--- config.mk ---
export PLATFORM = ihp-sg13g2
export DESIGN_NAME = uart_tx_arbiter_flat
export DESIGN_NICKNAME = d
export VERILOG_FILES = /design/src/rtl/uart_tx_arbiter_if.sv /design/src/rtl/uart_tx_arbiter.sv /design/src/flat_wrapper.sv
export SDC_FILE = /design/constraint.sdc
export NUM_CORES = 1
export LEC_CHECK = 0
export BUFFER_PORTS_ARGS = -buffer_cell sg13g2_buf_2
export CAP_MARGIN = 15
export CORE_UTILIZATION = 35
export DETAILED_ROUTE_END_ITERATION = 10
export PLACE_DENSITY = 0.7
export SYNTH_ARGS = -nofsm -noshare
export SYNTH_HDL_FRONTEND = slang
export SYNTH_SLANG_ARGS = --single-unit
export TNS_END_PERCENT = 50
--- constraint.sdc ---
create_clock -name clk -period 1.4 [get_ports clk]
set_input_delay 0 -clock clk [delete_from_list [all_inputs] [get_ports clk]]
set_output_delay 0 -clock clk [all_outputs]
set_load 0.01 [all_outputs]
--- src/rtl/uart_tx_arbiter_if.sv ---
// Request and transmitter-side bus of the UART TX arbiter.
// Ports: req_valid/req_data/req_ready (4 byte requesters), cfg_par_en/cfg_par_typ (per-requester parity),
// tx_* (launch bus to the UART transmitter), grant_id/active/timeout_err (status).
// master = the arbiter, slave = the requesters plus transmitter environment.
interface uart_tx_arbiter_if;
  logic [3:0]  req_valid;
  logic [31:0] req_data;
  logic [3:0]  req_ready;
  logic [3:0]  cfg_par_en;
  logic [3:0]  cfg_par_typ;
  logic        tx_busy;
  logic [7:0]  tx_p_data;
  logic        tx_data_valid;
  logic        tx_par_en;
  logic        tx_par_typ;
  logic [1:0]  grant_id;
  logic        active;
  logic        timeout_err;

  modport master (
    input  req_valid, req_data, cfg_par_en, cfg_par_typ, tx_busy,
    output req_ready, tx_p_data, tx_data_valid, tx_par_en, tx_par_typ,
           grant_id, active, timeout_err
  );

  modport slave (
    output req_valid, req_data, cfg_par_en, cfg_par_typ, tx_busy,
    input  req_ready, tx_p_data, tx_data_valid, tx_par_en, tx_par_typ,
           grant_id, active, timeout_err
  );
endinterface

--- src/rtl/uart_tx_arbiter.sv ---
// Round-robin arbiter feeding bytes from 4 requesters into one UART transmitter.
// Latency: accept at t, launch strobe at t+1; a frame holds the arbiter until tx_busy falls or the launch times out.
// Backpressure: one-hot req_ready only while idle and the transmitter is not busy; other requesters are held off.
// Ports: clk, rst (synchronous, active-high), bus (uart_tx_arbiter_if.master).
module uart_tx_arbiter #(
  parameter int TIMEOUT = 4
) (
  input logic            clk,
  input logic            rst,
  uart_tx_arbiter_if.master bus
);

  typedef enum logic [1:0] {IDLE, LAUNCH, WAIT_BUSY, WAIT_DONE} state_t;

  localparam logic [2:0] WAIT_LAST = 3'(TIMEOUT - 1);

  state_t      state;
  state_t      state_nxt;
  logic [1:0]  last_grant;
  logic [2:0]  wait_cnt;
  logic [7:0]  data_q;
  logic        par_en_q;
  logic        par_typ_q;
  logic [1:0]  grant_q;
  logic        timeout_q;

  logic [1:0]  winner;
  logic        found;
  logic        accept;
  logic        time_up;

  // Search starts just past the previous winner; k = 4 wraps back onto it.
  always_comb begin
    winner = last_grant;
    found  = 1'b0;
    for (int k = 1; k <= 4; k++) begin
      if (!found && bus.req_valid[last_grant + 2'(k)]) begin
        found  = 1'b1;
        winner = last_grant + 2'(k);
      end
    end
  end

  // A busy transmitter in IDLE is carrying someone else's frame: do not accept.
  assign accept  = (state == IDLE) && !rst && !bus.tx_busy && found;
  assign time_up = (wait_cnt >= WAIT_LAST);

  always_comb begin
    state_nxt = state;
    unique case (state)
      IDLE:      if (accept) state_nxt = LAUNCH;
      LAUNCH:    state_nxt = WAIT_BUSY;
      WAIT_BUSY: begin
        if (bus.tx_busy)  state_nxt = WAIT_DONE;
        else if (time_up) state_nxt = IDLE;
      end
      WAIT_DONE: if (!bus.tx_busy) state_nxt = IDLE;
      default:   state_nxt = IDLE;
    endcase
  end

  always_ff @(posedge clk) begin
    if (rst) begin
      state      <= IDLE;
      last_grant <= 2'd3;
      wait_cnt   <= 3'd0;
      data_q     <= 8'd0;
      par_en_q   <= 1'b0;
      par_typ_q  <= 1'b0;
      grant_q    <= 2'd0;
      timeout_q  <= 1'b0;
    end else begin
      state     <= state_nxt;
      timeout_q <= (state == WAIT_BUSY) && !bus.tx_busy && time_up;
      // Held at zero outside WAIT_BUSY, so it is clear on entry.
      if (state != WAIT_BUSY)   wait_cnt <= 3'd0;
      else if (wait_cnt != 3'd7) wait_cnt <= wait_cnt + 3'd1;
      if (accept) begin
        data_q     <= bus.req_data[{winner, 3'b000} +: 8];
        par_en_q   <= bus.cfg_par_en[winner];
        par_typ_q  <= bus.cfg_par_typ[winner];
        grant_q    <= winner;
        last_grant <= winner;
      end
    end
  end

  assign bus.req_ready     = accept ? (4'b0001 << winner) : 4'b0000;
  assign bus.tx_data_valid = (state == LAUNCH);
  assign bus.active        = (state != IDLE);
  assign bus.timeout_err   = timeout_q;
  // The transmitter samples these live during the frame; only an accept changes them.
  assign bus.tx_p_data     = data_q;
  assign bus.tx_par_en     = par_en_q;
  assign bus.tx_par_typ    = par_typ_q;
  assign bus.grant_id      = grant_q;

endmodule

--- src/flat_wrapper.sv ---
// flat-port wrapper written by rule: the top's interface ports become plain ports
module uart_tx_arbiter_flat 
#(
  parameter int TIMEOUT = 4
)
  (clk, rst, bus_req_valid, bus_req_data, bus_cfg_par_en, bus_cfg_par_typ, bus_tx_busy, bus_req_ready, bus_tx_p_data, bus_tx_data_valid, bus_tx_par_en, bus_tx_par_typ, bus_grant_id, bus_active, bus_timeout_err);
  uart_tx_arbiter_if bus_i ();
  input logic clk;
  input logic rst;
  input wire logic [$bits(bus_i.req_valid)-1:0] bus_req_valid;
  input wire logic [$bits(bus_i.req_data)-1:0] bus_req_data;
  input wire logic [$bits(bus_i.cfg_par_en)-1:0] bus_cfg_par_en;
  input wire logic [$bits(bus_i.cfg_par_typ)-1:0] bus_cfg_par_typ;
  input wire logic [$bits(bus_i.tx_busy)-1:0] bus_tx_busy;
  output wire logic [$bits(bus_i.req_ready)-1:0] bus_req_ready;
  output wire logic [$bits(bus_i.tx_p_data)-1:0] bus_tx_p_data;
  output wire logic [$bits(bus_i.tx_data_valid)-1:0] bus_tx_data_valid;
  output wire logic [$bits(bus_i.tx_par_en)-1:0] bus_tx_par_en;
  output wire logic [$bits(bus_i.tx_par_typ)-1:0] bus_tx_par_typ;
  output wire logic [$bits(bus_i.grant_id)-1:0] bus_grant_id;
  output wire logic [$bits(bus_i.active)-1:0] bus_active;
  output wire logic [$bits(bus_i.timeout_err)-1:0] bus_timeout_err;
  assign bus_i.req_valid = bus_req_valid;
  assign bus_i.req_data = bus_req_data;
  assign bus_i.cfg_par_en = bus_cfg_par_en;
  assign bus_i.cfg_par_typ = bus_cfg_par_typ;
  assign bus_i.tx_busy = bus_tx_busy;
  assign bus_req_ready = bus_i.req_ready;
  assign bus_tx_p_data = bus_i.tx_p_data;
  assign bus_tx_data_valid = bus_i.tx_data_valid;
  assign bus_tx_par_en = bus_i.tx_par_en;
  assign bus_tx_par_typ = bus_i.tx_par_typ;
  assign bus_grant_id = bus_i.grant_id;
  assign bus_active = bus_i.active;
  assign bus_timeout_err = bus_i.timeout_err;
  uart_tx_arbiter #(.TIMEOUT(TIMEOUT)) u_core (.clk(clk), .rst(rst), .bus(bus_i));
endmodule
==> reports/qor.txt, run 1 <==
status = finished clean
drt pass-1 iters = 4
RSZ-0062 raised after global routing = no
Metal4 wire len = 41 µm
synth warn = 1
clk root buf = buf_4
routed length on Metal3 = 2360 µm
multi-input combinational cell area = 1010 µm²
max cap viols = 0
Synth Register Bits = 20
Compound-Gate Fraction of Synth Area = 11.6%
Worst Path Buf+Inv = 2
Crit path largest cell delay = 0.21 ns
P&R area growth vs syn = 45.8%
Main synth FF type = dfrbpq_1
xor and xnor area share after synthesis = 0%
drt total wl = 5300 µm
die area = 13,000 µm²
CP arrival = 1.32 ns
WS Path Type = reg2out
Fmax = 758 MHz
largest family of logic cells by synthesized area = simple AND/OR/NAND/NOR gates
Final Max Tran Viols = 0
IO buf count = 65
r2r setup slk = 0.17 ns
Die Wd = 114 µm
CTS sink cnt = 20
Worst VDD drop = 9.71 mV
Initial Util = 36.9%
tapcells inserted = 0
most frequent cells in the layout = buf_2, dfrbpq_1, tiehi
simple-gate share of the synthesized area = 21.4%
TritonCTS clock tree = built
Power per Cell Area = 440 nW/µm²
gr ovfl total = 0
first-pass GRT wire length = 7710 µm
Metal2 Routed Length = 2900 µm
Total GRT Usage = 5.62%
sequential share of the synthesized area = 44.9%
initial antenna violation count = 0
mux contribution to synthesized area = 13.2%
DR DRC count = 0
register area = 980 µm²
worst-path fanout max = 5
share of cells above drive strength 1 = 35.2%
Synth Area per Inst = 18.0 µm²
Slowest cell on crit path = dfrbpq_1
ant diodes = 0
Fill cells = 339
Post-layout nets = 282
vias in the first global route = 1,182
Cells after Synth = 121
Leak = 0.191 µW
Worst setup SP type = flip-flop
Num CTS Buffers = 5
antenna viol nets, final = 0
Inst Count DP = 207
worst-skew pair later-pin latency = 0.19 ns
post-DP HPWL = 4120 µm
Cell Area, Synth = 2180 µm²
GPL Wtd Cong = 0.572
Final Non-Filler Cells = 233
Clock transition at path regs = 0.04 ns
Worst-Margin Slew = 0.186 ns
Final Hold Viols = 0
height of the die = 114 µm
Rel. slew slack = 92.6%
kind of cell adding the most delay to the critical path = simple AND/OR/NAND/NOR gates
WL per Instance = 22.7 µm
vias after detailed routing = 1,205
IO Pins = 66
Worst Skew = 0.00342 ns
initial DRC count = 31
Final min period = 1.32 ns
core area = 5910 µm²
Hold Crit Class = in2reg
# rows = 20
Yosys cell types = 26
most common cell after layout, fill and taps aside = buf_2
CP Capture Type = output pin
final period utilization = 94.2%
via/cell ratio = 5.17
Final setup viols = 0
CTS Buffer Depth = 2
Critical Path RT = 1.40 ns
pins over their fanout limit = 0
CTS H-tree depth = 2
setup TNS = 0 ns
largest net degree at the start of global routing = 9
worst-path cell chain = or2_1 -> or3_1 -> nor2_2 -> nor2b_2 -> buf_1 -> nor2b_1 -> buf_2
worst reg2reg max path, stage by stage, from the launching register on:
cell,delay (ns)
dfrbpq_1,0.21
or2_1,0.13
or3_1,0.18
nor2_2,0.11
nor2b_2,0.17
buf_1,0.10
buf_1,0.09
nand3b_1,0.09
nand3_1,0.04
cell type report:
cell class                 instances  share of cell area, %
multi-input combinational         84                   31.8
tie                               20                   4.57
clock buffer                       5                   2.28
inverter                           9                   1.54
timing repair buffer              95                   29.0
sequential                        20                   30.8
final timing paths:
check / startpoint / to / cells after the start
worst min-delay path: bus_req_data[7] / u_core.bus.tx_p_data[7] / 4
worst max-delay path: u_core.state[1] / bus_req_ready[3] / 7
worst min register to register: u_core.wait_cnt[0] / u_core.wait_cnt[0] / 1
worst max register to register: u_core.state[1] / u_core.bus.tx_par_en / 8
what timing repair did:
item | in CTS | in global routing
resized for setup | 0 | 3
hold buffers | 12 | 0
hold endpoints to repair | 8 | 0
endpoints found under the setup margin | 0 | 4
setup buffers | 0 | 9
state kept, by name, indices dropped and copies added (netlist names):
| name | flops |
|---|---|
| u_core.last_grant | 2 |
| u_core.state | 2 |
| u_core.bus.timeout_err | 1 |
| u_core.bus.tx_p_data | 8 |
| u_core.wait_cnt | 3 |
| u_core.bus.tx_par_en | 1 |
| u_core.bus.grant_id | 2 |
| u_core.bus.tx_par_typ | 1 |
synthesized netlist by cell type, types with 4 or more instances:
cell type,n,area (µm²)
mux2_2,4,79.8
o21ai_1,7,63.5
mux4_1,5,191
nor2_1,6,43.5
dfrbpq_1,20,980
a21oi_1,5,45.4
nand3_1,10,90.7
a22oi_1,12,130
buf_8,5,118
inv_1,9,49.0
nor2b_1,5,45.4
nand3b_1,7,88.9
nand2_1,6,43.5
where the power goes:
group          internal [µW]  switching, µW  total, µW
Clock                    131            122        254
Sequential               827           19.0        846
Combinational            174            125        298
Total                   1130            266       1400
logic make-up after synthesis:
logic type | after synthesis
flip-flops | 20
AND/OR/NAND/NOR | 49
other | 1
buffers and inverters | 16
AO/OA/AOI/OAI | 25
multiplexers | 10
per-layer routing:
metal	vias to the layer above	track usage [%]	share of wire [%]
Metal5	-	0	0
Metal4	0	0	0.77
Metal3	21	9.01	44
Metal2	526	14.0	55
Metal1	658	-	-
stage by stage:
| step | setup slack (ns) | power, µW | instance area [µm²] | hold WS [ns] | util [%] |
|---|---|---|---|---|---|
| global route | 0.00247 | 1460 | 3180 | 0.111 | 53.7 |
| detailed placement | 0.135 | 1120 | 2840 | 0.151 | 48.0 |
| CTS | 0.0407 | 1400 | 3110 | 0.102 | 52.5 |
| floorplan | 0.233 | 1030 | 2320 | 0.0527 | - |
| global placement | 0.148 | 1120 | 2840 | 0.154 | 48.0 |
| finish | 0.0815 | 1400 | 3180 | 0.113 | 53.7 |
Power figures use the tool's default switching activity.
==> run 2, diff against run 1 <==
- GPL_TIMING_DRIVEN: default -> 0
==> reports/qor.txt, run 2 (same netlist as run 1, synthesis figures left out) <==
status = finished clean
core area = 5910 µm² (unchanged)
CP arrival = 1.33 ns (about the same)
Final Util = 53.7% (-0.092 points)
Power per Cell Area = 449 nW/µm² (+2.1%)
IO buf count = 65 (unchanged)
P&R area growth vs syn = 45.5%
Metal4 wire len = 3 µm (-93%)
CTS H-tree depth = 2 (unchanged)
routed length on Metal3 = 2270 µm (-3.5%)
Worst setup SP type = flip-flop
first-pass GRT wire length = 8330 µm (+8.0%)
pins over their fanout limit = 0 (unchanged)
Clock transition at path regs = 0.04 ns (about the same)
GPL Wtd Cong = 0.580 (+1.4%)
antenna viol nets, final = 0 (unchanged)
Metal2 Routed Length = 3280 µm (+13%)
drt pass-1 iters = 4 (unchanged)
Hold Worst Slack = 0.00494 ns (-0.108 ns)
WS Path Type = reg2out
Leak = 0.190 µW (-0.53%)
initial DRC count = 44 (+42%)
tapcells inserted = 0 (unchanged)
CTS sink cnt = 20 (unchanged)
Initial Util = 36.9% (unchanged)
Worst VDD drop = 4.07 mV (-58%)
Rel. slew slack = 91.5% (-1.1 points)
IO Pins = 66 (unchanged)
Final Max Tran Viols = 0 (unchanged)
largest net degree at the start of global routing = 9 (unchanged)
ant diodes = 0 (unchanged)
final period utilization = 95.2% (+1.0 points)
Num CTS Buffers = 5 (unchanged)
vias in the first global route = 1,212 (+2.5%)
height of the die = 114 µm (unchanged)
worst-path fanout max = 8 (+3)
most frequent cells in the layout = buf_2, tiehi, dfrbpq_1
die area = 13,000 µm² (unchanged)
post-DP HPWL = 4480 µm (+8.9%)
Post-layout nets = 273 (-3.2%)
Hold Crit Class = in2reg
share of cells above drive strength 1 = 42.0% (+6.8 points)
Final Hold Viols = 0 (unchanged)
Worst-Margin Slew = 0.214 ns (+0.0284 ns)
gr ovfl total = 0 (unchanged)
DR DRC count = 0 (unchanged)
TritonCTS clock tree = built
WL per Instance = 24.8 µm (+9.1%)
initial antenna violation count = 0 (unchanged)
CTS Buffer Depth = 2 (unchanged)
worst-skew pair later-pin latency = 0.19 ns (about the same)
setup TNS = 0 ns (unchanged)
Final min period = 1.33 ns (+0.0145 ns)
drt total wl = 5550 µm (+4.9%)
Critical Path RT = 1.40 ns (about the same)
number of flip-flops under the largest register name = 8 (unchanged)
Final setup viols = 0 (unchanged)
# rows = 20 (unchanged)
most common cell after layout, fill and taps aside = buf_2
CP Capture Type = output pin
Total GRT Usage = 6.13% (+0.51 points)
max cap viols = 0 (unchanged)
via/cell ratio = 4.94 (-4.5%)
clk root buf = buf_4
Worst Skew = 0.00355 ns (+0.000131 ns)
Die Wd = 114 µm (unchanged)
vias after detailed routing = 1,106 (-8.2%)
Fmax = 750 MHz (-1.1%)
RSZ-0062 raised after global routing = yes
run 2: cell types whose count changed in the layout (fill, tap and decap cells not counted), moves of 3 or more:
cell / delta
dfrbpq_1: -3
dfrbpq_2: +3
buf_8: +5
buf_1: -11
dlygate4sd3_1: -7
buf_4: +5
run 2: critical path, stage by stage (launching register included):
cell	delay (ns)
dfrbpq_2	0.21
or2_1	0.12
or3_1	0.19
nor2_2	0.09
nor2b_2	0.15
buf_8	0.09
buf_4	0.10
nor2b_1	0.10
buf_2	0.09
run 2: path summary, 6_finish.rpt:
path / start / to / slack (ns) / cells past startpoint
worst max register to register: u_core.last_grant[1] / u_core.bus.tx_p_data[2] / 0.13 / 7
worst max-delay path: u_core.state[1] / bus_req_ready[3] / 0.07 / 8
worst min-delay path: bus_req_data[27] / u_core.bus.tx_p_data[3] / 0.005 / 3
worst min register to register: u_core.wait_cnt[0] / u_core.wait_cnt[0] / 0.31 / 1
run 2: per-layer routing:
metal	global-route usage (%)	part of all wire, %	vias to the layer above
Metal1	-	-	640
Metal5	0	0	-
Metal4	0	0.054	0
Metal2	16.0	59	464
Metal3	9.30	41	2
run 2: metrics by stage:
stage          total power (µW)  cells  instance area [µm²]  setup WS (ns)
2_1_floorplan              1030    140                 2320          0.233
3_3_place_gp               1140    205                 2910         0.0585
3_5_place_dp               1150    211                 2950         -0.281
4_1_cts                    1430    222                 3130         0.0252
5_1_grt                    1480    224                 3170        -0.0413
6_report                   1420    224                 3170         0.0670
run 2: power by group:
group          internal, µW  switching [µW]  total, µW
sequential              829            19.5        848
combinational           189             131        320
clock                   131             125        256
run 2: final cells by class:
cell class,instances,area [µm²]
fill,353,2740
timing repair buffer,79,767
buffer,7,142
sequential,20,985
inverter,9,49.0
tie,20,145
multi-input combinational,84,1010
clock buffer,5,72.6
run 2: repair_timing:
| item | in CTS | in global routing |
|---|---|---|
| endpoints found under the setup margin | 13 | 8 |
| setup buffers | 1 | 2 |
| hold buffers | 5 | 0 |
| pin swaps | 1 | 3 |
| gates resized for setup | 7 | 7 |
| hold endpoints to repair | 5 | 0 |
==> run 3, diff against run 2 <==
- SLEW_MARGIN: default -> 10
- clock period: 1.4 -> 1.75 ns (I/O delays scaled with it)
==> reports/qor.txt, run 3 (same netlist as run 1, synthesis figures left out) <==
pins over their fanout limit = 0 (unchanged)
Leak = 0.193 µW (+1.2%)
Rel. slew slack = 91.1% (-0.34 points)
height of the die = 114 µm (unchanged)
most frequent cells in the layout = buf_2, dfrbpq_1, tiehi
Crit path largest cell delay = 0.23 ns (+0.02 ns)
# rows = 20 (unchanged)
share of cells above drive strength 1 = 38.3% (-3.7 points)
antenna viol nets, final = 0 (unchanged)
Final Max Tran Viols = 0 (unchanged)
post-cts resize count = 0 (-7)
first-pass GRT wire length = 8320 µm (about the same)
kind of cell adding the most delay to the critical path = buffers and inverters
IO Pins = 66 (unchanged)
Clock transition at path regs = 0.04 ns (about the same)
vias in the first global route = 1,210 (-0.17%)
max cap viols = 0 (unchanged)
Slowest cell on crit path = dfrbpq_1
GPL Wtd Cong = 0.580 (unchanged)
largest net degree at the start of global routing = 9 (unchanged)
Fmax = 641 MHz
most common cell after layout, fill and taps aside = buf_2
DR DRC count = 0 (unchanged)
post-layout total power = 1130 µW (-21%)
Die Wd = 114 µm (unchanged)
IO buf count = 65 (unchanged)
final period utilization = 89.2%
CP arrival = 1.56 ns (+0.23 ns)
number of flip-flops under the largest register name = 8 (unchanged)
worst-skew pair later-pin latency = 0.19 ns (about the same)
Final setup viols = 0 (unchanged)
vias after detailed routing = 1,129 (+2.1%)
Total GRT Usage = 6.13% (unchanged)
WL per Instance = 24.8 µm (about the same)
CTS Buffer Depth = 2 (unchanged)
Power per Cell Area = 361 nW/µm² (-19%)
Final min period = 1.56 ns
CTS sink cnt = 20 (unchanged)
Hold Crit Class = in2reg
RSZ-0062 raised after global routing = no
gr ovfl total = 0 (unchanged)
initial antenna violation count = 0 (unchanged)
CTS H-tree depth = 2 (unchanged)
core area = 5910 µm² (unchanged)
Worst VDD drop = 3.08 mV (-24%)
initial DRC count = 87 (+98%)
Fill cells = 355 (+0.57%)
Final Hold Viols = 0 (unchanged)
Worst-Margin Slew = 0.223 ns (+0.00854 ns)
setup TNS = 0 ns (unchanged)
drt pass-1 iters = 4 (unchanged)
Worst Skew = 0.00388 ns (+0.000333 ns)
worst-path fanout max = 8 (unchanged)
TritonCTS clock tree = built
Num CTS Buffers = 5 (unchanged)
clk root buf = buf_4
ant diodes = 0 (unchanged)
drt total wl = 5510 µm (-0.81%)
Worst setup SP type = flip-flop
Worst Path Buf+Inv = 5 (+2)
WS Path Type = reg2out
CP Capture Type = output pin
P&R area growth vs syn = 42.8%
Critical Path RT = 1.75 ns (+0.35 ns)
via/cell ratio = 5.09 (+3.0%)
Post-layout nets = 271 (-0.73%)
Initial Util = 36.9% (unchanged)
Hold Worst Slack = 0.00711 ns (+0.00217 ns)
die area = 13,000 µm² (unchanged)
post-DP HPWL = 4480 µm (unchanged)
tapcells inserted = 0 (unchanged)
status = finished clean
worst-path cell chain = nand2b_1 -> a21oi_1 -> nor3_2 -> buf_8 -> buf_1 -> buf_8 -> buf_1 -> and2_1 -> buf_2
-- run 3: final cells by class --
class	count	area (µm²)	share of cell area, %
sequential	20	980	31.5
tie	20	145	4.66
timing repair buffer	77	722	23.2
multi-input combinational	84	1010	32.4
buffer	7	136	4.37
clock buffer	5	72.6	2.33
inverter	9	49.0	1.57
-- run 3: repair_timing --
action / CTS / global route
endpoints found under the setup margin: 1 / 0
endpoints found under the hold margin: 5 / 0
setup buffers: 1 / 0
hold buffers: 5 / 0
-- run 3: through the flow --
| stage | cell area (µm²) | setup WS [ns] | instances | utilization, % |
|---|---|---|---|---|
| after global routing | 3110 | 0.0676 | 222 | 52.6 |
| after CTS | 3110 | 0.185 | 222 | 52.6 |
| final | 3110 | 0.189 | 222 | 52.6 |
| after floorplan | 2320 | 0.583 | 140 | - |
| after global placement | 2910 | 0.409 | 205 | 49.2 |
| after detailed placement | 2950 | 0.0685 | 211 | 49.9 |
-- run 3: worst reg2reg max path, stage delays in order, from the launching register on --
cell      delay [ns]
dfrbpq_1        0.23
nand2b_1        0.10
a21oi_1         0.07
nor3_2          0.16
buf_8           0.12
buf_1           0.20
buf_8           0.14
buf_1           0.15
nand3b_1        0.11
nand3_1         0.06
-- run 3: path summary, 6_finish.rpt --
check        cells past startpoint  slack, ns                 start                 endpoint
min reg2reg                      1       0.31    u_core.wait_cnt[0]       u_core.wait_cnt[0]
min                              3      0.007      bus_req_data[19]  u_core.bus.tx_p_data[3]
max reg2reg                      9       0.29  u_core.last_grant[1]     u_core.bus.tx_par_en
max                              9       0.19  u_core.last_grant[1]         bus_req_ready[0]
-- run 3: power breakdown --
group	total (µW)	internal (µW)	switching, µW
combinational	247	144	103
clock	201	105	96.2
sequential	677	662	15.6
total	1130	910	215
-- run 3: metal layers --
metal	up-vias	GRT usage, %	routed length (µm)
Metal1	638	-	-
Metal2	482	16.1	3190
Metal3	9	9.21	2270
Metal4	0	0	44
Metal5	-	0	0
